This run uses the IHP SG13G2 PDK with a modified .lib file. The gates' delay, capacitance and power values were changed, so the results differ from those of the original IHP SG13G2. The other PDK files (.lef, .gds, wire RC) are unchanged.

File: src/rtl/note_sequencer.sv
// Note playback sequencer: pulls note words from the song memory, decodes pitch and length, and
// holds each pitch for its timed duration with tempo, pause, stop and end-of-song handling.
module note_sequencer #(
  parameter int unsigned DATA_WIDTH   = 8,
  parameter int unsigned DEPTH_BIT    = 8,
  parameter int unsigned UNIT_TICKS   = 2_500_000,
  parameter int unsigned GAP_TICKS    = 250_000,
  parameter int unsigned READ_TIMEOUT = 16
) (
  input  logic                  clk,
  input  logic                  rst,
  input  logic                  start,
  input  logic                  stop,
  input  logic                  pause,
  input  logic [1:0]            tempo_sel,
  input  logic [DEPTH_BIT-1:0]  song_len,
  input  logic [DATA_WIDTH-1:0] mem_data,
  input  logic                  mem_ready,
  output logic                  mem_read_en,
  output logic                  mem_read_rst,
  output logic [4:0]            note_code,
  output logic                  note_valid,
  output logic [DEPTH_BIT-1:0]  note_idx,
  output logic                  playing,
  output logic                  done
);

  localparam int unsigned TickW = $clog2(UNIT_TICKS * 8 + 1);
  localparam int unsigned WaitW = $clog2(READ_TIMEOUT + 1);

  typedef enum logic [2:0] {StIdle, StRewind, StFetch, StWait, StPlay, StDone} state_e;

  state_e             state_q;
  logic [TickW-1:0]   rem_q;  // ticks left in the current note, this cycle included
  logic [WaitW-1:0]   wait_q;
  logic [4:0]         word_pitch;
  logic [3:0]         word_units;
  logic [TickW-1:0]   word_ticks;
  logic [DEPTH_BIT:0] idx_inc;

  always_comb begin
    word_pitch = mem_data[DATA_WIDTH-1 -: 5];
    word_units = (mem_data[2:0] == 3'd0) ? 4'd8 : {1'b0, mem_data[2:0]};
    word_ticks = TickW'(UNIT_TICKS >> tempo_sel) * TickW'(word_units);
    idx_inc    = {1'b0, note_idx} + (DEPTH_BIT + 1)'(1);
  end

  // Pause mutes in the same cycle; the counter freeze lands on the edge that samples it.
  assign note_valid = (state_q == StPlay) && (note_code != 5'd0) && !pause &&
                      (rem_q > TickW'(GAP_TICKS));
  assign playing    = (state_q != StIdle);

  always_ff @(posedge clk) begin
    if (rst) begin
      state_q      <= StIdle;
      rem_q        <= '0;
      wait_q       <= '0;
      note_code    <= '0;
      note_idx     <= '0;
      mem_read_en  <= 1'b0;
      mem_read_rst <= 1'b0;
      done         <= 1'b0;
    end else begin
      mem_read_en  <= 1'b0;
      mem_read_rst <= 1'b0;
      done         <= 1'b0;
      if (stop && state_q != StIdle) begin
        state_q   <= StIdle;
        note_code <= '0;
      end else begin
        unique case (state_q)
          StIdle: begin
            if (start && !stop) begin
              state_q      <= StRewind;
              mem_read_rst <= 1'b1;
            end
          end
          StRewind: begin
            note_idx    <= '0;
            state_q     <= StFetch;
            mem_read_en <= (song_len != '0);
          end
          StFetch: begin
            if (note_idx >= song_len) begin
              state_q   <= StDone;
              done      <= 1'b1;
              note_code <= '0;
            end else begin
              state_q <= StWait;
              wait_q  <= '0;
            end
          end
          StWait: begin
            if (mem_ready) begin
              if (mem_data == '0) begin
                state_q   <= StDone;
                done      <= 1'b1;
                note_code <= '0;
              end else begin
                note_code <= word_pitch;
                rem_q     <= word_ticks;
                state_q   <= StPlay;
              end
            end else if (wait_q == WaitW'(READ_TIMEOUT - 1)) begin
              state_q   <= StDone;
              done      <= 1'b1;
              note_code <= '0;
            end else begin
              wait_q <= wait_q + WaitW'(1);
            end
          end
          StPlay: begin
            if (!pause) begin
              if (rem_q <= TickW'(1)) begin
                state_q <= StFetch;
                // Request is issued on entry so it lines up with the FETCH cycle.
                if (note_idx < song_len) begin
                  note_idx    <= idx_inc[DEPTH_BIT-1:0];
                  mem_read_en <= (idx_inc < {1'b0, song_len});
                end
              end else begin
                rem_q <= rem_q - TickW'(1);
              end
            end
          end
          StDone: state_q <= StIdle;
          default: state_q <= StIdle;
        endcase
      end
    end
  end

endmodule

File: config.mk
export PLATFORM = ihp-sg13g2
export DESIGN_NAME = note_sequencer
export DESIGN_NICKNAME = d
export VERILOG_FILES = /design/src/rtl/note_sequencer.sv
export SDC_FILE = /design/constraint.sdc
export NUM_CORES = 1
export LEC_CHECK = 0
export BUFFER_PORTS_ARGS = -buffer_cell sg13g2_buf_2
export CELL_PAD_IN_SITES_DETAIL_PLACEMENT = 1
export CELL_PAD_IN_SITES_GLOBAL_PLACEMENT = 1
export CORE_ASPECT_RATIO = 0.7
export CORE_UTILIZATION = 51
export DETAILED_ROUTE_END_ITERATION = 8
export LIB_FILES = /design/modified/sg13g2_stdcell_typ_1p20V_25C.lib
export PLACE_DENSITY_LB_ADDON = 0.1
export SYNTH_ARGS = -nofsm -noshare
export SYNTH_HDL_FRONTEND = slang
export SYNTH_SLANG_ARGS = --single-unit
File: constraint.sdc
create_clock -name clk -period 3.4 [get_ports clk]
set_input_delay 0.68 -clock clk [delete_from_list [all_inputs] [get_ports clk]]
set_output_delay 0.68 -clock clk [all_outputs]
set_load 0.005 [all_outputs]
File: ihp-sg13g2_excerpts/config.mk
# Some lines of ihp-sg13g2/config.mk
# A value set with ?= is a default, which the design's own settings replace.
export DONT_USE_CELLS += \
sg13g2_lgcp_1 \
sg13g2_sighold \
sg13g2_slgcp_1 \
sg13g2_dfrbp_2
export CORE_MARGIN ?= 17.5
export PLACE_DENSITY ?= 0.65
export MIN_ROUTING_LAYER    ?= Metal2
export MAX_ROUTING_LAYER    ?= Metal5
File: ihp-sg13g2_excerpts/tech.lef
# Some lines of ihp-sg13g2/lef/sg13g2_tech.lef
LAYER Metal2
  TYPE ROUTING ;
  DIRECTION VERTICAL ;
  PITCH 0.48 ;
  WIDTH 0.20 ;
END Metal2
LAYER Metal3
  TYPE ROUTING ;
  DIRECTION HORIZONTAL ;
  PITCH 0.42 ;
  WIDTH 0.20 ;
END Metal3
LAYER Metal4
  TYPE ROUTING ;
  DIRECTION VERTICAL ;
  PITCH 0.48 ;
  WIDTH 0.20 ;
END Metal4
LAYER Metal5
  TYPE ROUTING ;
  DIRECTION HORIZONTAL ;
  PITCH 0.42 ;
  WIDTH 0.20 ;
END Metal5
# Some lines of ihp-sg13g2/lef/sg13g2_stdcell.lef
SITE CoreSite
  CLASS CORE ;
  SIZE 0.48 BY 3.78 ;
END CoreSite
File: ihp-sg13g2_excerpts/setRC.tcl
# Some lines of ihp-sg13g2/setRC.tcl
# Resistance in kohm and capacitance in pF, per um of wire. Final timing uses extracted values instead.
set_layer_rc -layer Metal2 -resistance 2.53519E-03 -capacitance 1.69121E-04
set_layer_rc -layer Metal3 -resistance 1.54329E-03 -capacitance 1.82832E-04
set_layer_rc -layer Metal4 -resistance 6.31424E-04 -capacitance 1.66454E-04
set_layer_rc -layer Metal5 -resistance 6.84051E-04 -capacitance 8.57431E-05
set_wire_rc -signal -resistance 2.07259E-03 -capacitance 1.73072E-04
set_wire_rc -clock -resistance 2.48603E-03 -capacitance 1.44812E-04
File: ihp-sg13g2_excerpts/modified/cells.lib
/* modified .lib: these are not the original PDK's values */
/* An excerpt, not the whole library; the values are the modified ones that the flow read. It holds,
   for a selection of cell families, the type with the most total area after synthesis of the first
   run. It also covers part of the worst setup path after layout of the first run. Some of that
   path's arcs have their delay table, with only the index points near the path's slews and loads.
   Of an arc's conditions, only those that set its delay on the path are kept. The other tables are
   samples, cut to their first index points. Other cells, attributes and tables are omitted. */
/* /design/modified/sg13g2_stdcell_typ_1p20V_25C.lib (modified) */
library (sg13g2_stdcell_typ_1p20V_25C) {
  delay_model : table_lookup;
  capacitive_load_unit (1,pf);
  leakage_power_unit : "1pW";
  time_unit : "1ns";
  voltage_unit : "1V";
  nom_voltage : 1.2;
  power_lut_template (POWER_7x7ds1) {
    variable_1 : input_transition_time;
    variable_2 : total_output_net_capacitance;
  }
  lu_table_template (TIMING_DELAY_7x7ds1) {
    variable_1 : input_net_transition;
    variable_2 : total_output_net_capacitance;
  }
  power_lut_template (passive_POWER_7x1ds1) {
    variable_1 : input_transition_time;
  }
  cell (sg13g2_a21o_1) {
    area : 12.7008;
    pin (X) {
      direction : "output";
      function : "((A1*A2)+B1)";
      max_capacitance : 0.3;
      timing () {
        related_pin : "B1";
        timing_sense : positive_unate;
        timing_type : combinational;
        when : "(A1 * !A2)";
        cell_fall (TIMING_DELAY_7x7ds1) {
          index_1 ("0.0186, 0.0966, 0.174");
          index_2 ("0.001, 0.0234");
          values ( \
            "0.101858, 0.174871", \
            "0.138482, 0.211915", \
            "0.165159, 0.240308" \
          );
        }
      }
    }
    pin (A1) {
      direction : "input";
      capacitance : 0.00241865;
    }
    pin (A2) {
      direction : "input";
      capacitance : 0.00249853;
    }
    pin (B1) {
      direction : "input";
      capacitance : 0.00234215;
    }
  }
  cell (sg13g2_a21oi_1) {
    area : 9.072;
    cell_leakage_power : 68.6862;
    pin (Y) {
      direction : "output";
      function : "!((A1*A2)+B1)";
      max_capacitance : 0.3;
      internal_power () {
        related_pin : "B1";
        rise_power (POWER_7x7ds1) {
          index_1 ("0.0186, 0.0966, 0.174");
          index_2 ("0.001, 0.0234, 0.039");
          values ( \
            "0.00156539, 0.00187772, 0.00184891", \
            "0.0015239, 0.00170401, 0.00173753", \
            "0.0016314, 0.00165057, 0.00169211" \
          );
        }
      }
    }
    pin (A1) {
      direction : "input";
      capacitance : 0.00268239;
    }
    pin (A2) {
      direction : "input";
      capacitance : 0.00271405;
    }
    pin (B1) {
      direction : "input";
      capacitance : 0.00256168;
    }
  }
  cell (sg13g2_a221oi_1) {
    area : 14.5152;
    pin (Y) {
      direction : "output";
      function : "!((A1*A2)+(B1*B2)+C1)";
      max_capacitance : 0.3;
      timing () {
        related_pin : "B1";
        timing_sense : negative_unate;
        timing_type : combinational;
        when : "(A1 * !A2 * B2 * !C1)";
        cell_rise (TIMING_DELAY_7x7ds1) {
          index_1 ("0.0186, 0.0966");
          index_2 ("0.001, 0.0234");
          values ( \
            "0.107842, 0.334742", \
            "0.137979, 0.368323" \
          );
        }
      }
    }
    pin (A1) {
      direction : "input";
      capacitance : 0.00264023;
    }
    pin (A2) {
      direction : "input";
      capacitance : 0.0026722;
    }
    pin (B1) {
      direction : "input";
      capacitance : 0.00260283;
    }
    pin (B2) {
      direction : "input";
      capacitance : 0.00268833;
    }
    pin (C1) {
      direction : "input";
      capacitance : 0.00254175;
    }
  }
  cell (sg13g2_and2_1) {
    area : 9.072;
    cell_leakage_power : 70.1811;
    pin (X) {
      direction : "output";
      function : "(A*B)";
      max_capacitance : 0.3;
      timing () {
        related_pin : "A";
        timing_sense : positive_unate;
        timing_type : combinational;
        cell_rise (TIMING_DELAY_7x7ds1) {
          index_1 ("0.174, 0.3294, 0.6408");
          index_2 ("0.0234, 0.039");
          values ( \
            "0.195901, 0.241069", \
            "0.229656, 0.274572", \
            "0.278139, 0.322946" \
          );
        }
      }
    }
    pin (A) {
      direction : "input";
      capacitance : 0.00330533;
    }
    pin (B) {
      direction : "input";
      capacitance : 0.00329696;
    }
  }
  cell (sg13g2_buf_1) {
    area : 7.2576;
    cell_leakage_power : 68.3965;
    pin (X) {
      direction : "output";
      function : "A";
      max_capacitance : 0.3;
      timing () {
        related_pin : "A";
        timing_sense : positive_unate;
        timing_type : combinational;
        cell_rise (TIMING_DELAY_7x7ds1) {
          index_1 ("0.0966, 0.174, 0.3294");
          index_2 ("0.039, 0.0648");
          values ( \
            "0.221806, 0.304393", \
            "0.246494, 0.329221", \
            "0.283114, 0.365467" \
          );
        }
        cell_fall (TIMING_DELAY_7x7ds1) {
          index_1 ("0.0186, 0.0966");
          index_2 ("0.0234, 0.039");
          values ( \
            "0.124075, 0.16419", \
            "0.163456, 0.203648" \
          );
        }
      }
    }
    pin (A) {
      direction : "input";
      capacitance : 0.00221812;
    }
  }
  cell (sg13g2_buf_2) {
    area : 9.072;
    pin (X) {
      direction : "output";
      function : "A";
      max_capacitance : 0.6;
      timing () {
        related_pin : "A";
        timing_sense : positive_unate;
        timing_type : combinational;
        cell_fall (TIMING_DELAY_7x7ds1) {
          index_1 ("0.0186, 0.0966, 0.174");
          index_2 ("0.001, 0.0468");
          values ( \
            "0.0702049, 0.140953", \
            "0.111928, 0.184171", \
            "0.139359, 0.213793" \
          );
        }
      }
    }
    pin (A) {
      direction : "input";
      capacitance : 0.00256687;
    }
  }
  cell (sg13g2_dfrbpq_1) {
    area : 48.9888;
    cell_leakage_power : 490.095;
    pin (Q) {
      direction : "output";
      function : "IQ";
      max_capacitance : 0.3;
      timing () {
        related_pin : "CLK";
        timing_sense : non_unate;
        timing_type : rising_edge;
        cell_rise (TIMING_DELAY_7x7ds1) {
          index_1 ("0.0186, 0.0966");
          index_2 ("0.001, 0.0234, 0.039");
          values ( \
            "0.146933, 0.208263, 0.24898", \
            "0.18225, 0.24412, 0.284946" \
          );
        }
      }
    }
    pin (CLK) {
      direction : "input";
      capacitance : 0.00324053;
      internal_power () {
        rise_power (passive_POWER_7x1ds1) {
          index_1 ("0.0186, 0.0966, 0.174");
          values ( \
            "0.00938978, 0.00906142, 0.00908386" \
          );
        }
      }
    }
    pin (D) {
      direction : "input";
      capacitance : 0.00166096;
    }
    pin (RESET_B) {
      direction : "input";
      capacitance : 0.00595139;
    }
    ff (IQ,IQN) {
      clear : "RESET_B'";
      clocked_on : "CLK";
      next_state : "D";
    }
  }
  cell (sg13g2_inv_1) {
    area : 5.4432;
    cell_leakage_power : 29.6115;
    pin (Y) {
      direction : "output";
      function : "!(A)";
      max_capacitance : 0.3;
      timing () {
        related_pin : "A";
        timing_sense : negative_unate;
        timing_type : combinational;
        cell_rise (TIMING_DELAY_7x7ds1) {
          index_1 ("0.0186, 0.0966");
          index_2 ("0.001, 0.0234, 0.039");
          values ( \
            "0.0166574, 0.0687665, 0.103791", \
            "0.0322651, 0.103177, 0.139597" \
          );
        }
      }
    }
    pin (A) {
      direction : "input";
      capacitance : 0.00260938;
    }
  }
  cell (sg13g2_mux2_1) {
    area : 18.144;
    cell_leakage_power : 229.095;
    pin (X) {
      direction : "output";
      function : "(!S*A0)+(S*A1)";
      max_capacitance : 0.3;
      timing () {
        related_pin : "A0";
        timing_sense : positive_unate;
        timing_type : combinational;
        cell_rise (TIMING_DELAY_7x7ds1) {
          index_1 ("0.0186, 0.0966, 0.174");
          index_2 ("0.001, 0.0234, 0.039");
          values ( \
            "0.0839835, 0.159055, 0.206242", \
            "0.121735, 0.19716, 0.24445", \
            "0.147425, 0.2238, 0.271242" \
          );
        }
      }
    }
    pin (A0) {
      direction : "input";
      capacitance : 0.00244688;
    }
    pin (A1) {
      direction : "input";
      capacitance : 0.00253846;
    }
    pin (S) {
      direction : "input";
      capacitance : 0.00444427;
    }
  }
  cell (sg13g2_nand2_1) {
    area : 7.2576;
    cell_leakage_power : 64.9965;
    pin (Y) {
      direction : "output";
      function : "!(A*B)";
      max_capacitance : 0.3;
      timing () {
        related_pin : "A";
        timing_sense : negative_unate;
        timing_type : combinational;
        cell_fall (TIMING_DELAY_7x7ds1) {
          index_1 ("0.0966, 0.174, 0.3294");
          index_2 ("0.001, 0.0234");
          values ( \
            "0.0471088, 0.147383", \
            "0.0585377, 0.179066", \
            "0.0741673, 0.228868" \
          );
        }
      }
    }
    pin (A) {
      direction : "input";
      capacitance : 0.00323224;
    }
    pin (B) {
      direction : "input";
      capacitance : 0.00333549;
    }
  }
  cell (sg13g2_nor2_1) {
    area : 7.2576;
    cell_leakage_power : 77.1189;
    pin (Y) {
      direction : "output";
      function : "!(A+B)";
      max_capacitance : 0.3;
      timing () {
        related_pin : "A";
        timing_sense : negative_unate;
        timing_type : combinational;
        cell_rise (TIMING_DELAY_7x7ds1) {
          index_1 ("0.0186, 0.0966, 0.174");
          index_2 ("0.001, 0.0234, 0.039");
          values ( \
            "0.0281051, 0.115854, 0.176006", \
            "0.0439591, 0.136707, 0.197061", \
            "0.0525736, 0.154901, 0.216025" \
          );
        }
      }
    }
    pin (A) {
      direction : "input";
      capacitance : 0.0031319;
    }
    pin (B) {
      direction : "input";
      capacitance : 0.00300663;
    }
  }
  cell (sg13g2_o21ai_1) {
    area : 9.072;
    cell_leakage_power : 121.574;
    pin (Y) {
      direction : "output";
      function : "!((A1+A2)*B1)";
      max_capacitance : 0.3;
      timing () {
        related_pin : "A1";
        timing_sense : negative_unate;
        timing_type : combinational;
        cell_rise (TIMING_DELAY_7x7ds1) {
          index_1 ("0.0186, 0.0966");
          index_2 ("0.001, 0.0234");
          values ( \
            "0.051468, 0.172193", \
            "0.0734182, 0.197145" \
          );
        }
      }
      internal_power () {
        related_pin : "B1";
        rise_power (POWER_7x7ds1) {
          index_1 ("0.0186, 0.0966");
          index_2 ("0.001, 0.0234, 0.039");
          values ( \
            "0.00110473, 0.00143974, 0.00143476", \
            "0.00100468, 0.00128577, 0.00131119" \
          );
        }
      }
    }
    pin (A1) {
      direction : "input";
      capacitance : 0.00330412;
    }
    pin (A2) {
      direction : "input";
      capacitance : 0.00327379;
    }
    pin (B1) {
      direction : "input";
      capacitance : 0.00314544;
    }
  }
  cell (sg13g2_or2_1) {
    area : 9.072;
    cell_leakage_power : 110.299;
    pin (X) {
      direction : "output";
      function : "(A+B)";
      max_capacitance : 0.3;
      timing () {
        related_pin : "A";
        timing_sense : positive_unate;
        timing_type : combinational;
        cell_rise (TIMING_DELAY_7x7ds1) {
          index_1 ("0.0186, 0.0966, 0.174");
          index_2 ("0.001, 0.0234");
          values ( \
            "0.049039, 0.106437", \
            "0.0813714, 0.139224", \
            "0.102222, 0.160832" \
          );
        }
      }
    }
    pin (A) {
      direction : "input";
      capacitance : 0.00241938;
    }
    pin (B) {
      direction : "input";
      capacitance : 0.00225118;
    }
  }
  cell (sg13g2_tiehi) {
    area : 7.2576;
    cell_leakage_power : 30.1944;
    pin (L_HI) {
      direction : "output";
      function : "1";
    }
  }
  cell (sg13g2_xnor2_1) {
    area : 14.5152;
    cell_leakage_power : 97.3835;
    pin (Y) {
      direction : "output";
      function : "!(A^B)";
      max_capacitance : 0.3;
      timing () {
        related_pin : "A";
        timing_sense : non_unate;
        timing_type : combinational;
        cell_rise (TIMING_DELAY_7x7ds1) {
          index_1 ("0.0186, 0.0966, 0.174");
          index_2 ("0.001, 0.0234");
          values ( \
            "0.0397092, 0.136083", \
            "0.0598146, 0.159566", \
            "0.0723045, 0.179848" \
          );
        }
      }
    }
    pin (A) {
      direction : "input";
      capacitance : 0.00567801;
    }
    pin (B) {
      direction : "input";
      capacitance : 0.00513919;
    }
  }
}
# results with the modified .lib
# --- Word-level counts from Yosys, hierarchy flattened ---
# Index checks and enable logic that the tools add are counted.
word_totals:
  in_bits: 24
  ram_bits: 0
  regBits: 49
  mem_bits_ro: 0
  wordCells: 97
  latch_bits: 0
  out_inout_bits: 18
  n_memories: 0
op_classes:
  muxes: 37
  n_div: 0
  n_bitwise: 2
  shift: 1
  multipliers: 1
  n_addsub: 3
  n_reduce_logical: 23
  magnitude_cmp: 5
  n_eq_ne: 17
ops:
  columns: ["cell", "count"]
  rows:
  - ["$mux W25", 4]
  - ["$pmux W25 S2", 1]
  - ["$mux W5", 7]
  - ["$gt A25 B18 Y1 const B", 1]
  - ["$le A25 B1 Y1 const B", 1]
  - ["$mul A25 B4 Y25", 1]
  - ["$shr A22 B2 Y25 const A", 1]
  - ["$sub A25 B1 Y25 const B", 1]
  - ["$mux W8", 3]
  - ["$pmux W5 S2", 2]
  - ["$mux W3", 6]
  - ["$ne A2 B2 Y1 const B", 9]
  - ["$pmux W8 S2", 1]
  - ["$pmux W3 S5", 1]
  - ["$reduce_and A5 Y1", 2]
  - ["$add A8 B1 Y9 const B", 1]
  - ["$lt A9 B8 Y1", 1]
  - ["$mux W1", 9]
  - ["$ge A8 B8 Y1", 1]
  - ["$logic_not A8 Y1", 1]
  - ["$lt A8 B8 Y1", 1]
  - ["$reduce_bool A8 Y1", 1]
  - ["$eq A3 B2 Y1 const B", 2]
  - ["$logic_not A3 Y1", 2]
  - ["other kinds (19)", 29]

# --- Logic depth before layout (Yosys ltp) ---
# Gate-level depths: netlist of the first run.
depth:
  ltp_word: 6
  mapped_depth: 11
  ltp_nobuf: 7

# --- Worst setup path after synthesis of the first run ---
# Ideal clock, no wire load.
synth_timing:
  path_kind: "input -> register"
  from: "input port song_len[5]"
  to: "register note_idx[0]"
  n_path_buf: 2
  path_slack_ns: 1.594
  setup_time_ns: 0.135
  arrival_time_ns: 1.671
  path_stages: 9
  t_required_ns: 3.265
  path_cell_list: "buf_4 nand2b_1 a21oi_1 o21ai_1 nor4_2 a21o_1 buf_4 nand3_1 a221oi_1"
synth_via:
  elab_chain_cells: 3
synth_lines:
  columns: ["element", "line", "text"]
  rows:
  - ["start: declaration", "16", "input logic [DEPTH_BIT-1:0] song_len,"]
  - ["$lt A8 B8 Y1", "117", "if (note_idx < song_len) begin"]
  - ["$ne A2 B1 Y1 (no line)", null, null]
  - ["$reduce_and A5 Y1 (no line)", null, null]
  - ["end signal: assignment", "118", "note_idx <= idx_inc[DEPTH_BIT-1:0];"]
  - ["end: declaration", "23", "output logic [DEPTH_BIT-1:0] note_idx,"]
# No other way between the ends.
# A chain may end at the register's enable or synchronous reset.

# --- Final worst setup path of the first run ---
layout_timing:
  from: "input port stop"
  to: "register rem_q[10]"
layout_via:
  elab_chain_cells: 3
layout_lines:
  columns: ["element", "line", "text"]
  rows:
  - ["start: declaration", "13", "input logic stop,"]
  - ["$logic_and A1 B1 Y1", "67", "if (stop && state_q != StIdle) begin"]
  - ["$not A1 Y1 (no line)", null, null]
  - ["$reduce_and A6 Y1 (no line)", null, null]
  - ["end signal: assignment", "101", "rem_q <= word_ticks;"]
  - ["end signal: assignment", "122", "rem_q <= rem_q - TickW'(1);"]
  - ["end: declaration", "34", "logic [TickW-1:0] rem_q;"]
# No other way between the ends.

# --- The excerpt's cells in the synthesized netlist of the first run ---
synth_cell_usage:
  columns: ["cell_type", "count", "area_um2"]
  rows:
  - ["dfrbpq_1", 49, 2400.5]
  - ["o21ai_1", 85, 771.1]
  - ["a21oi_1", 84, 762.0]
  - ["nand2_1", 59, 428.2]
  - ["nor2_1", 57, 413.7]
  - ["a221oi_1", 22, 319.3]
  - ["buf_1", 34, 246.8]
  - ["a21o_1", 17, 215.9]
  - ["buf_2", 21, 190.5]
  - ["inv_1", 32, 174.2]
  - ["or2_1", 19, 172.4]
  - ["and2_1", 16, 145.2]
  - ["mux2_1", 7, 127.0]
  - ["xnor2_1", 5, 72.6]
  - ["tiehi", 1, 7.3]
  - ["other types (17)", 186, 2002.7]
  - ["all cells", 694, 8449.3]

# --- Slew, load and delay along the final worst setup path of the first run ---
# Extracted parasitics: loads include the wires, and delays are computed at the effective capacitance, not at the whole load.
layout_launch:
  path_kind: "input -> register"
  port_arrival_ns: 0.6800
layout_path_arcs:
  columns: ["cell_type", "arc", "edge_in_out", "input_wire_delay_ns", "input_transition_ns", "load_pF", "cell_delay_ns"]
  rows:
  - ["buf_2", "A to X", "fall to fall", 0.0001, 0.0001, 0.0215, 0.0917]
  - ["buf_1", "A to X", "fall to fall", 0.0002, 0.0507, 0.0293, 0.1552]
  - ["a21o_1", "B1 to X", "fall to fall", 0.0004, 0.1111, 0.0033, 0.1509]
  - ["a221oi_1", "B1 to Y", "fall to rise", 0.0000, 0.0331, 0.0184, 0.2901]
  - ["and2_1", "A to X", "rise to rise", 0.0002, 0.3266, 0.0305, 0.2493]
  - ["buf_1", "A to X", "rise to rise", 0.0003, 0.1372, 0.0426, 0.2456]
  - ["buf_1", "A to X", "rise to rise", 0.0001, 0.2057, 0.0409, 0.2598]
  - ["nand2_1", "A to Y", "rise to fall", 0.0004, 0.1980, 0.0039, 0.0771]
  - ["a221oi_1", "B1 to Y", "fall to rise", 0.0000, 0.0564, 0.0041, 0.1545]
layout_path_end:
  arrival_time_ns: 2.3558
  t_required_ns: 3.4691
  path_slack_ns: 1.1133

# results with the modified .lib
==> results of run 1 <==
[critical path, cell delays in order]
cell      delay (ns)
buf_2           0.09
buf_1           0.16
a21o_1          0.15
a221oi_1        0.29
and2_1          0.25
buf_1           0.25
buf_1           0.26
nand2_1         0.08
a221oi_1        0.15
[cells in the mapped netlist]
library cell,n
a21o_1,17
a21oi_1,84
a221oi_1,22
a22oi_1,10
and2_1,16
and3_1,2
and4_1,5
buf_1,34
buf_16,1
buf_2,21
buf_4,5
buf_8,3
dfrbpq_1,49
inv_1,32
mux2_1,7
nand2_1,59
nand2_2,2
nand2b_1,26
nand3_1,36
nand3b_1,4
nand4_1,18
nor2_1,57
nor2b_1,12
nor3_1,31
nor4_1,17
nor4_2,2
o21ai_1,85
or2_1,19
or3_1,9
or4_1,3
tiehi,1
xnor2_1,5
[final cells by class]
type                            count  area share [%]
Multi-Input combinational cell    548            56.6
Clock buffer                       16            3.39
Sequential cell                    49            25.9
Tie cell                           49            3.84
Timing Repair Buffer               97            8.40
Inverter                           32            1.88
[per-layer routing]
metal / track usage [%] / wire (µm) / up-vias
Metal1: - / - / 2640
Metal5: 0 / 46 / -
Metal2: 26.9 / 10500 / 2544
Metal3: 20.5 / 11700 / 172
Metal4: 0.139 / 841 / 4
[state kept, by name (all words and copies together) (netlist names)]
name and count:
done 1, mem_read_en 1, state_q 3, note_code 5
wait_q 5, rem_q 25, mem_read_rst 1, note_idx 8
[how the worst max path moves through the flow]
stage / end / cells after the start
after floorplan: note_idx[0] / 9
final: rem_q[10] / 9
after global routing: rem_q[9] / 10
after CTS: rem_q[10] / 9
after global placement: rem_q[10] / 10
after detailed placement: rem_q[10] / 9
[report_power, final]
group          switching [mW]  internal (mW)  total [mW]
Clock                   0.172          0.201       0.373
Sequential            0.00290          0.666       0.669
Combinational           0.125         0.0458       0.171
[cell families after synthesis]
| logic type | share of synthesized area (%) |
|---|---|
| simple gates | 33.9 |
| compound gates | 25.8 |
| buf+inv | 9.47 |
| flops | 28.4 |
| mux | 1.50 |
| xor+xnor | 0.859 |
| other cells | 0.0859 |
==> results.json, run 1 <==
{
  "outcome": "finished clean",
  "port_buffers": 41,
  "hold_buffers": 0,
  "grt_first_pass_wirelength_mm": 36.8,
  "taps": 0,
  "die_w_um": 189,
  "regToRegSetupSlack_ns": 1.31,
  "clock_latency_ns": 0.21,
  "powerDensity_mw_per_mm2": 131,
  "start_util_pct": 52.1,
  "nNetsFinal": 810,
  "total_power_mw": 1.21,
  "fin_ws_ns": 1.11,
  "num_vias": 5360,
  "fillCellCount": 1255,
  "post_dp_cell_area_mm2": 0.00895,
  "cts_buffers": 9,
  "cp_max_fo": 8,
  "timing.fmax_ghz": 0.437,
  "r2r_start": "state_q[0]",
  "grt_max_degree": 9,
  "synth_top_area_share_pct": 28.4,
  "finalNonFillerCells": 791,
  "boundaryPins": 42,
  "final_layout_size_suffix_gt1_share_pct": 7.71,
  "h-tree-depth": 3,
  "cts-resized-gates": 0,
  "cp.arrival_ns": 2.36,
  "most-common-layout-cells": "85 x o21ai_1, 84 x a21oi_1, 59 x nand2_1",
  "synth_seq_cells": 49,
  "cap_violations": 0,
  "path_class": "primary input to flop",
  "crit_path_end_kind": "flop",
  "required_ns": 3.47,
  "grt_overflow_total": 0,
  "synth.distinct_cells": 32,
  "grt.total_usage_pct": 11.7,
  "leakage_nw": 226,
  "dp_worst_setup_slack_ns": 0.950,
  "drv_fanout": 0,
  "cts_setup_buffers": 0,
  "final_common_cell": "o21ai_1",
  "tns_ns": 0,
  "ys_seq_area_share_pct": 28.4,
  "die_h_um": 143,
  "wirelength_mm": 23.1,
  "fin_crit_sh_pct": 67.3,
  "r2r_end": "rem_q[10]",
  "dpl.hpwl_mm": 18.3,
  "tightest_slew_ns": 0.415,
  "yosysWarnings": 1,
  "place_congestion": 0.530,
  "holdWs_ns": 0.292,
  "rsz0062_at_grt": "no",
  "core_region_area_mm2": 0.0162,
  "antenna_cells": 0,
  "stdcell_area_mm2": 0.00926,
  "peakVddDrop_mv": 4.01,
  "drc": 0,
  "holdPathStages": 2,
  "finalMaxSlewViolations": 0,
  "cts-root-buf": "buf_8",
  "crit_path_start": "stop",
  "synth.largest_area_cell": "dfrbpq_1",
  "grt_pass1_vias": 5480,
  "syn-cell-area_mm2": 0.00845,
  "cts.sinks": 49,
  "critPathLaunchType": "primary input",
  "hold_viol_final": 0,
  "ant_nets": 0,
  "routedWlPerCell_um": 29.2,
  "finalClockSkew_ns": 0.00603,
  "die_area_mm2": 0.0269,
  "min_from": "wait_q[2]",
  "ff2ff_path_depth": 10,
  "ff_latch_area_mm2": 0.00240,
  "finalCriticalPeriod_ns": 2.29,
  "syn2layout_area_growth_pct": 9.64,
  "clk_pin_slew_ns": 0.04,
  "drt_first_iter_violations": 374,
  "finalCoreUtilization_pct": 57.2,
  "routed_via_density": 6.78,
  "antenna_found_initial": 0,
  "synth.avg_cell_area_um2": 12.2,
  "maxSlewHeadroom_pct": 83.5,
  "finalSetupViolations": 0,
  "dp.cells": 775,
  "hold_path.class": "flop to flop",
  "synthCells": 694,
  "cts_tree": "done",
  "rows": 28,
  "multi_input_area_mm2": 0.00524,
  "clock_path_buffers": 2,
  "first_pass_iters": 4,
  "synth.area.top_cells": "dfrbpq_1 28%, o21ai_1 9.1%, a21oi_1 9.0%",
  "worstHoldEndpoint": "wait_q[2]"
}
(Power assumes the default switching activity.)
==> run 2, diff against run 1 <==
--- a/config.mk
+++ b/config.mk
@@ -9,7 +9,7 @@
 export CELL_PAD_IN_SITES_DETAIL_PLACEMENT = 1
 export CELL_PAD_IN_SITES_GLOBAL_PLACEMENT = 1
 export CORE_ASPECT_RATIO = 0.7
-export CORE_UTILIZATION = 51
+export CORE_UTILIZATION = 47
 export DETAILED_ROUTE_END_ITERATION = 8
 export LIB_FILES = /design/modified/sg13g2_stdcell_typ_1p20V_25C.lib
 export PLACE_DENSITY_LB_ADDON = 0.1
==> constraint.sdc (replaced) <==
create_clock -name clk -period 2.17 [get_ports clk]
set_input_delay 0.434 -clock clk [delete_from_list [all_inputs] [get_ports clk]]
set_output_delay 0.434 -clock clk [all_outputs]
set_load 0.005 [all_outputs]
# results with the modified .lib
==> run 2 against run 1 <==
Compared with the run above: sequential share of layout area is 0.16 points lower; utilization is 4.0 points lower; first-iteration DRC count is 11% lower; combinational power is 56% higher; via count is 0.30% higher; clock power is 60% higher; worst setup slack worse by 0.87 ns; register-to-register slack worse by 0.85 ns; die area is 6.7% higher.
==> results.json, run 2 (synthesis results as in run 1) <==
{
  "die_w_um": 195,
  "cap_violations": 0,
  "dp_worst_setup_slack_ns": 0.188,
  "cts_buffers": 9,
  "drv_fanout": 0,
  "rsz0062_at_grt": "no",
  "port_buffers": 41,
  "maxSlewHeadroom_pct": 83.3,
  "drc": 0,
  "timing.fmax_ghz": 0.520,
  "finalCriticalPeriod_ns": 1.92,
  "antenna_cells": 0,
  "first_pass_iters": 5,
  "grt_first_pass_wirelength_mm": 36.8,
  "required_ns": 1.74,
  "hold_viol_final": 0,
  "outcome": "finished clean",
  "syn2layout_area_growth_pct": 10.3,
  "nNetsFinal": 818,
  "boundaryPins": 42,
  "taps": 0,
  "h-tree-depth": 3,
  "reg.largest.list": "rem_q x25, note_idx x8",
  "cp_max_fo": 5,
  "critPathLaunchType": "flop",
  "wl_metal2_mm": 10.4,
  "fin_ws_ns": 0.248,
  "grt_max_degree": 9,
  "grt_pass1_vias": 5700,
  "crit_path_end_kind": "primary output",
  "tightest_slew_ns": 0.420,
  "grt_overflow_total": 0,
  "fillCellCount": 1357,
  "finalClockSkew_ns": 0.00636,
  "die_h_um": 147,
  "antenna_found_initial": 0,
  "grt.total_usage_pct": 10.9,
  "clock_latency_ns": 0.22,
  "leakage_nw": 268,
  "fin_crit_sh_pct": 88.6,
  "cts_tree": "done",
  "peakVddDrop_mv": 2.11,
  "routed_via_density": 6.73,
  "most-common-layout-cells": "85 x o21ai_1, 84 x a21oi_1, 64 x buf_1",
  "hold_path.class": "flop to flop",
  "cp.arrival_ns": 1.49,
  "final_layout_size_suffix_gt1_share_pct": 7.63,
  "rows": 29,
  "clk_pin_slew_ns": 0.04,
  "wl_metal4_um": 474,
  "largest_reg_flops": 25,
  "tns_ns": 0,
  "die_area_mm2": 0.0287,
  "finalSetupViolations": 0,
  "finalMaxSlewViolations": 0,
  "wirelength_mm": 23.0,
  "routedWlPerCell_um": 28.8,
  "place_congestion": 0.524,
  "start_util_pct": 48.2,
  "drt_first_iter_violations": 331,
  "hold_buffers": 0,
  "num_vias": 5376,
  "final_common_cell": "o21ai_1",
  "core_region_area_mm2": 0.0175,
  "path_class": "flop to primary output",
  "clock_path_buffers": 2,
  "wl_metal3_mm": 12.1,
  "ant_nets": 0,
  "cts_setup_buffers": 0,
  "regMostFlops": "rem_q",
  "dpl.hpwl_mm": 18.4,
  "powerDensity_mw_per_mm2": 205,
  "cts-resized-gates": 0,
  "cts-root-buf": "buf_8",
  "cts.sinks": 49
}
## run 2: worst paths after layout
path | to | cells past startpoint | startpoint | slack [ns]
setup / recovery | note_valid | 8 | rem_q[0] | 0.25
hold reg to reg | rem_q[11] | 2 | rem_q[11] | 0.29
hold / removal | rem_q[11] | 2 | rem_q[11] | 0.29
setup reg to reg | rem_q[16] | 7 | rem_q[8] | 0.46
## run 2: report_power, final
group	switching, mW	internal, mW
Sequential	0.00459	1.04
Combinational	0.193	0.0727
Clock	0.280	0.316
## run 2: layout make-up
cell class,count,area (µm²),share of cell area [%]
Inverter,32,174,1.87
Tie cell,49,356,3.81
Clock buffer,16,314,3.37
Multi-Input combinational cell,548,5240,56.2
Sequential cell,49,2400,25.7
Timing Repair Buffer,105,836,8.97
## run 2: worst max-delay path, stage by stage, from the launching register on
cell	delay, ns
dfrbpq_1	0.20
nor3_1	0.22
nand2b_1	0.14
a21o_1	0.16
a21o_1	0.13
a21oi_1	0.10
o21ai_1	0.09
and4_1	0.13
buf_2	0.09
## run 2: per-stage QoR
stage | utilization [%] | hold WS [ns] | cells | power (mW) | instance area (µm²)
final | 53.2 | 0.294 | 799 | 1.91 | 9320
after global routing | 53.2 | 0.312 | 799 | 1.98 | 9320
after CTS | 53.2 | 0.290 | 799 | 1.91 | 9320
after detailed placement | 51.4 | 0.278 | 783 | 1.32 | 9010
after global placement | 51.4 | 0.271 | 783 | 1.31 | 9010
after floorplan | - | 0.248 | 742 | 1.23 | 8800
## run 2: layer usage
metal	share of wire [%]	up-vias	track usage, %
Metal2	45	2577	23.4
Metal3	53	134	20.4
Metal5	0	-	0
Metal4	2.1	0	0
Metal1	-	2665	-
==> run 3, diff against run 2 <==
--- a/config.mk
+++ b/config.mk
@@ -9,10 +9,12 @@
 export CELL_PAD_IN_SITES_DETAIL_PLACEMENT = 1
 export CELL_PAD_IN_SITES_GLOBAL_PLACEMENT = 1
 export CORE_ASPECT_RATIO = 0.7
-export CORE_UTILIZATION = 47
+export CORE_UTILIZATION = 48
+export CTS_BUF_LIST = sg13g2_buf_2 sg13g2_buf_4 sg13g2_buf_8
 export DETAILED_ROUTE_END_ITERATION = 8
 export LIB_FILES = /design/modified/sg13g2_stdcell_typ_1p20V_25C.lib
 export PLACE_DENSITY_LB_ADDON = 0.1
+export SLEW_MARGIN = 20
 export SYNTH_ARGS = -nofsm -noshare
 export SYNTH_HDL_FRONTEND = slang
 export SYNTH_SLANG_ARGS = --single-unit
# results with the modified .lib
==> run 3 against run 2 <==
Compared with the run above: clock power is 1% lower; largest power group unchanged; sequential power hardly changed; critical endpoint unchanged; hold slack worse by 0.0021 ns.
==> results.json, run 3 (synthesis results as in run 1) <==
{
  "outcome": "finished clean",
  "ff_latch_area_mm2": 0.00240,
  "finalClockSkew_ns": 0.00513,
  "cp_max_fo": 5,
  "finalSetupViolations": 0,
  "grt.total_usage_pct": 11.1,
  "min_from": "wait_q[4]",
  "total_power_mw": 1.90,
  "r2r_start": "rem_q[8]",
  "critPathLaunchType": "flop",
  "cts_setup_buffers": 0,
  "routedWlPerCell_um": 29.0,
  "cts_buffers": 9,
  "rsz0062_at_grt": "no",
  "fin_ws_ns": 0.238,
  "most-common-layout-cells": "85 x o21ai_1, 84 x a21oi_1, 59 x nand2_1, 59 x buf_1, 57 x nor2_1",
  "grt_max_degree": 9,
  "clk_pin_slew_ns": 0.04,
  "largest_reg_flops": 25,
  "drv_fanout": 0,
  "tns_ns": 0,
  "cts_tree": "done",
  "clock_latency_ns": 0.21,
  "fillCellCount": 1299,
  "start_util_pct": 50.6,
  "finalCriticalPeriod_ns": 1.93,
  "crit_path_end_kind": "primary output",
  "worstHoldEndpoint": "wait_q[4]",
  "boundaryPins": 42,
  "path_class": "flop to primary output",
  "peakVddDrop_mv": 3.88,
  "regToRegSetupSlack_ns": 0.37,
  "tightest_slew_ns": 0.399,
  "pwr-share-comb_pct": 14.1,
  "p_clk_share_pct": 30.8,
  "reg.largest.list": "rem_q x25, note_idx x8",
  "first_pass_iters": 5,
  "die_w_um": 194,
  "routed_via_density": 6.67,
  "nNetsFinal": 817,
  "timing.fmax_ghz": 0.518,
  "cts-root-buf": "buf_8",
  "hold_viol_final": 0,
  "multi_input_area_mm2": 0.00524,
  "finalMaxSlewViolations": 0,
  "hold_path.class": "flop to flop",
  "port_buffers": 41,
  "ff2ff_path_depth": 7,
  "h-tree-depth": 3,
  "finalCoreUtilization_pct": 55.8,
  "grt_pass1_vias": 5689,
  "cts-resized-gates": 0,
  "dp_worst_setup_slack_ns": 0.153,
  "final_layout_size_suffix_gt1_share_pct": 8.15,
  "seqPwrFrac_pct": 55.0,
  "wirelength_mm": 23.1,
  "leakage_nw": 242,
  "p_sw_share_pct": 24.8,
  "cp.arrival_ns": 1.50,
  "regMostFlops": "rem_q",
  "cap_violations": 0,
  "die_area_mm2": 0.0283,
  "antenna_cells": 0,
  "place_congestion": 0.524,
  "wl_metal3_mm": 12.2,
  "hold_buffers": 0,
  "num_vias": 5326,
  "wl_metal4_um": 629,
  "taps": 0,
  "cts.sinks": 49,
  "maxSlewHeadroom_pct": 84.1,
  "grt_first_pass_wirelength_mm": 36.9,
  "grt_overflow_total": 0,
  "ant_nets": 0,
  "core_region_area_mm2": 0.0167,
  "holdPathStages": 2,
  "required_ns": 1.74,
  "clock_path_buffers": 2,
  "powerDensity_mw_per_mm2": 204,
  "crit_path_start": "rem_q[0]",
  "syn2layout_area_growth_pct": 10.3,
  "p_int_mw": 1.43,
  "power.switching_mw": 0.471,
  "r2r_end": "rem_q[17]",
  "antenna_found_initial": 0,
  "fin_crit_sh_pct": 89.0,
  "drc": 0,
  "rows": 28,
  "drt_first_iter_violations": 427,
  "wl_metal2_mm": 10.3,
  "dpl.hpwl_mm": 18.7,
  "die_h_um": 146,
  "final_common_cell": "o21ai_1"
}
run 3: worst max path at each step:
stage / slack [ns] / to / cells past startpoint
after global routing: 0.12 / note_valid / 8
after detailed placement: 0.15 / rem_q[17] / 9
after floorplan: 0.61 / note_idx[0] / 9
final: 0.24 / note_valid / 8
after global placement: 0.22 / rem_q[17] / 9
after CTS: 0.23 / note_valid / 8
run 3: worst max-delay path, cell delays in order, from the launching register on:
cell and delay (ns):
dfrbpq_1 0.20, nor3_1 0.23, nand2b_1 0.14, a21o_1 0.16, a21o_1 0.14, a21oi_1 0.12, o21ai_1 0.08, and4_1 0.12
buf_2 0.09
run 3: cell type report:
cell class / count / share of cell area (%)
Inverter: 32 / 1.87
Timing Repair Buffer: 104 / 8.97
Multi-Input combinational cell: 548 / 56.2
Sequential cell: 49 / 25.7
Clock buffer: 16 / 3.37
Tie cell: 49 / 3.81
run 3: power by group through the flow:
stage                     sequential (mW)  combinational, mW  clock (mW)
after CTS                            1.05              0.260       0.595
final                                1.05              0.269       0.587
after detailed placement             1.06              0.259           0
after global placement               1.06              0.247           0
after floorplan                      1.06              0.176           0
after global routing                 1.05              0.300       0.632
run 3: metal layers:
metal	share of wire (%)	global-route usage (%)	vias up
Metal1	-	-	2661
Metal2	45	23.7	2508
Metal3	53	20.7	151
Metal4	2.7	0	6
Metal5	0.13	0	-
run 3: per-stage QoR:
stage          cells  hold WS, ns  instance area [µm²]
5_1_grt          798        0.310                 9320
2_1_floorplan    742        0.248                 8800
3_5_place_dp     782        0.277                 9010
6_report         798        0.292                 9320
4_1_cts          798        0.293                 9320
3_3_place_gp     782        0.271                 9010
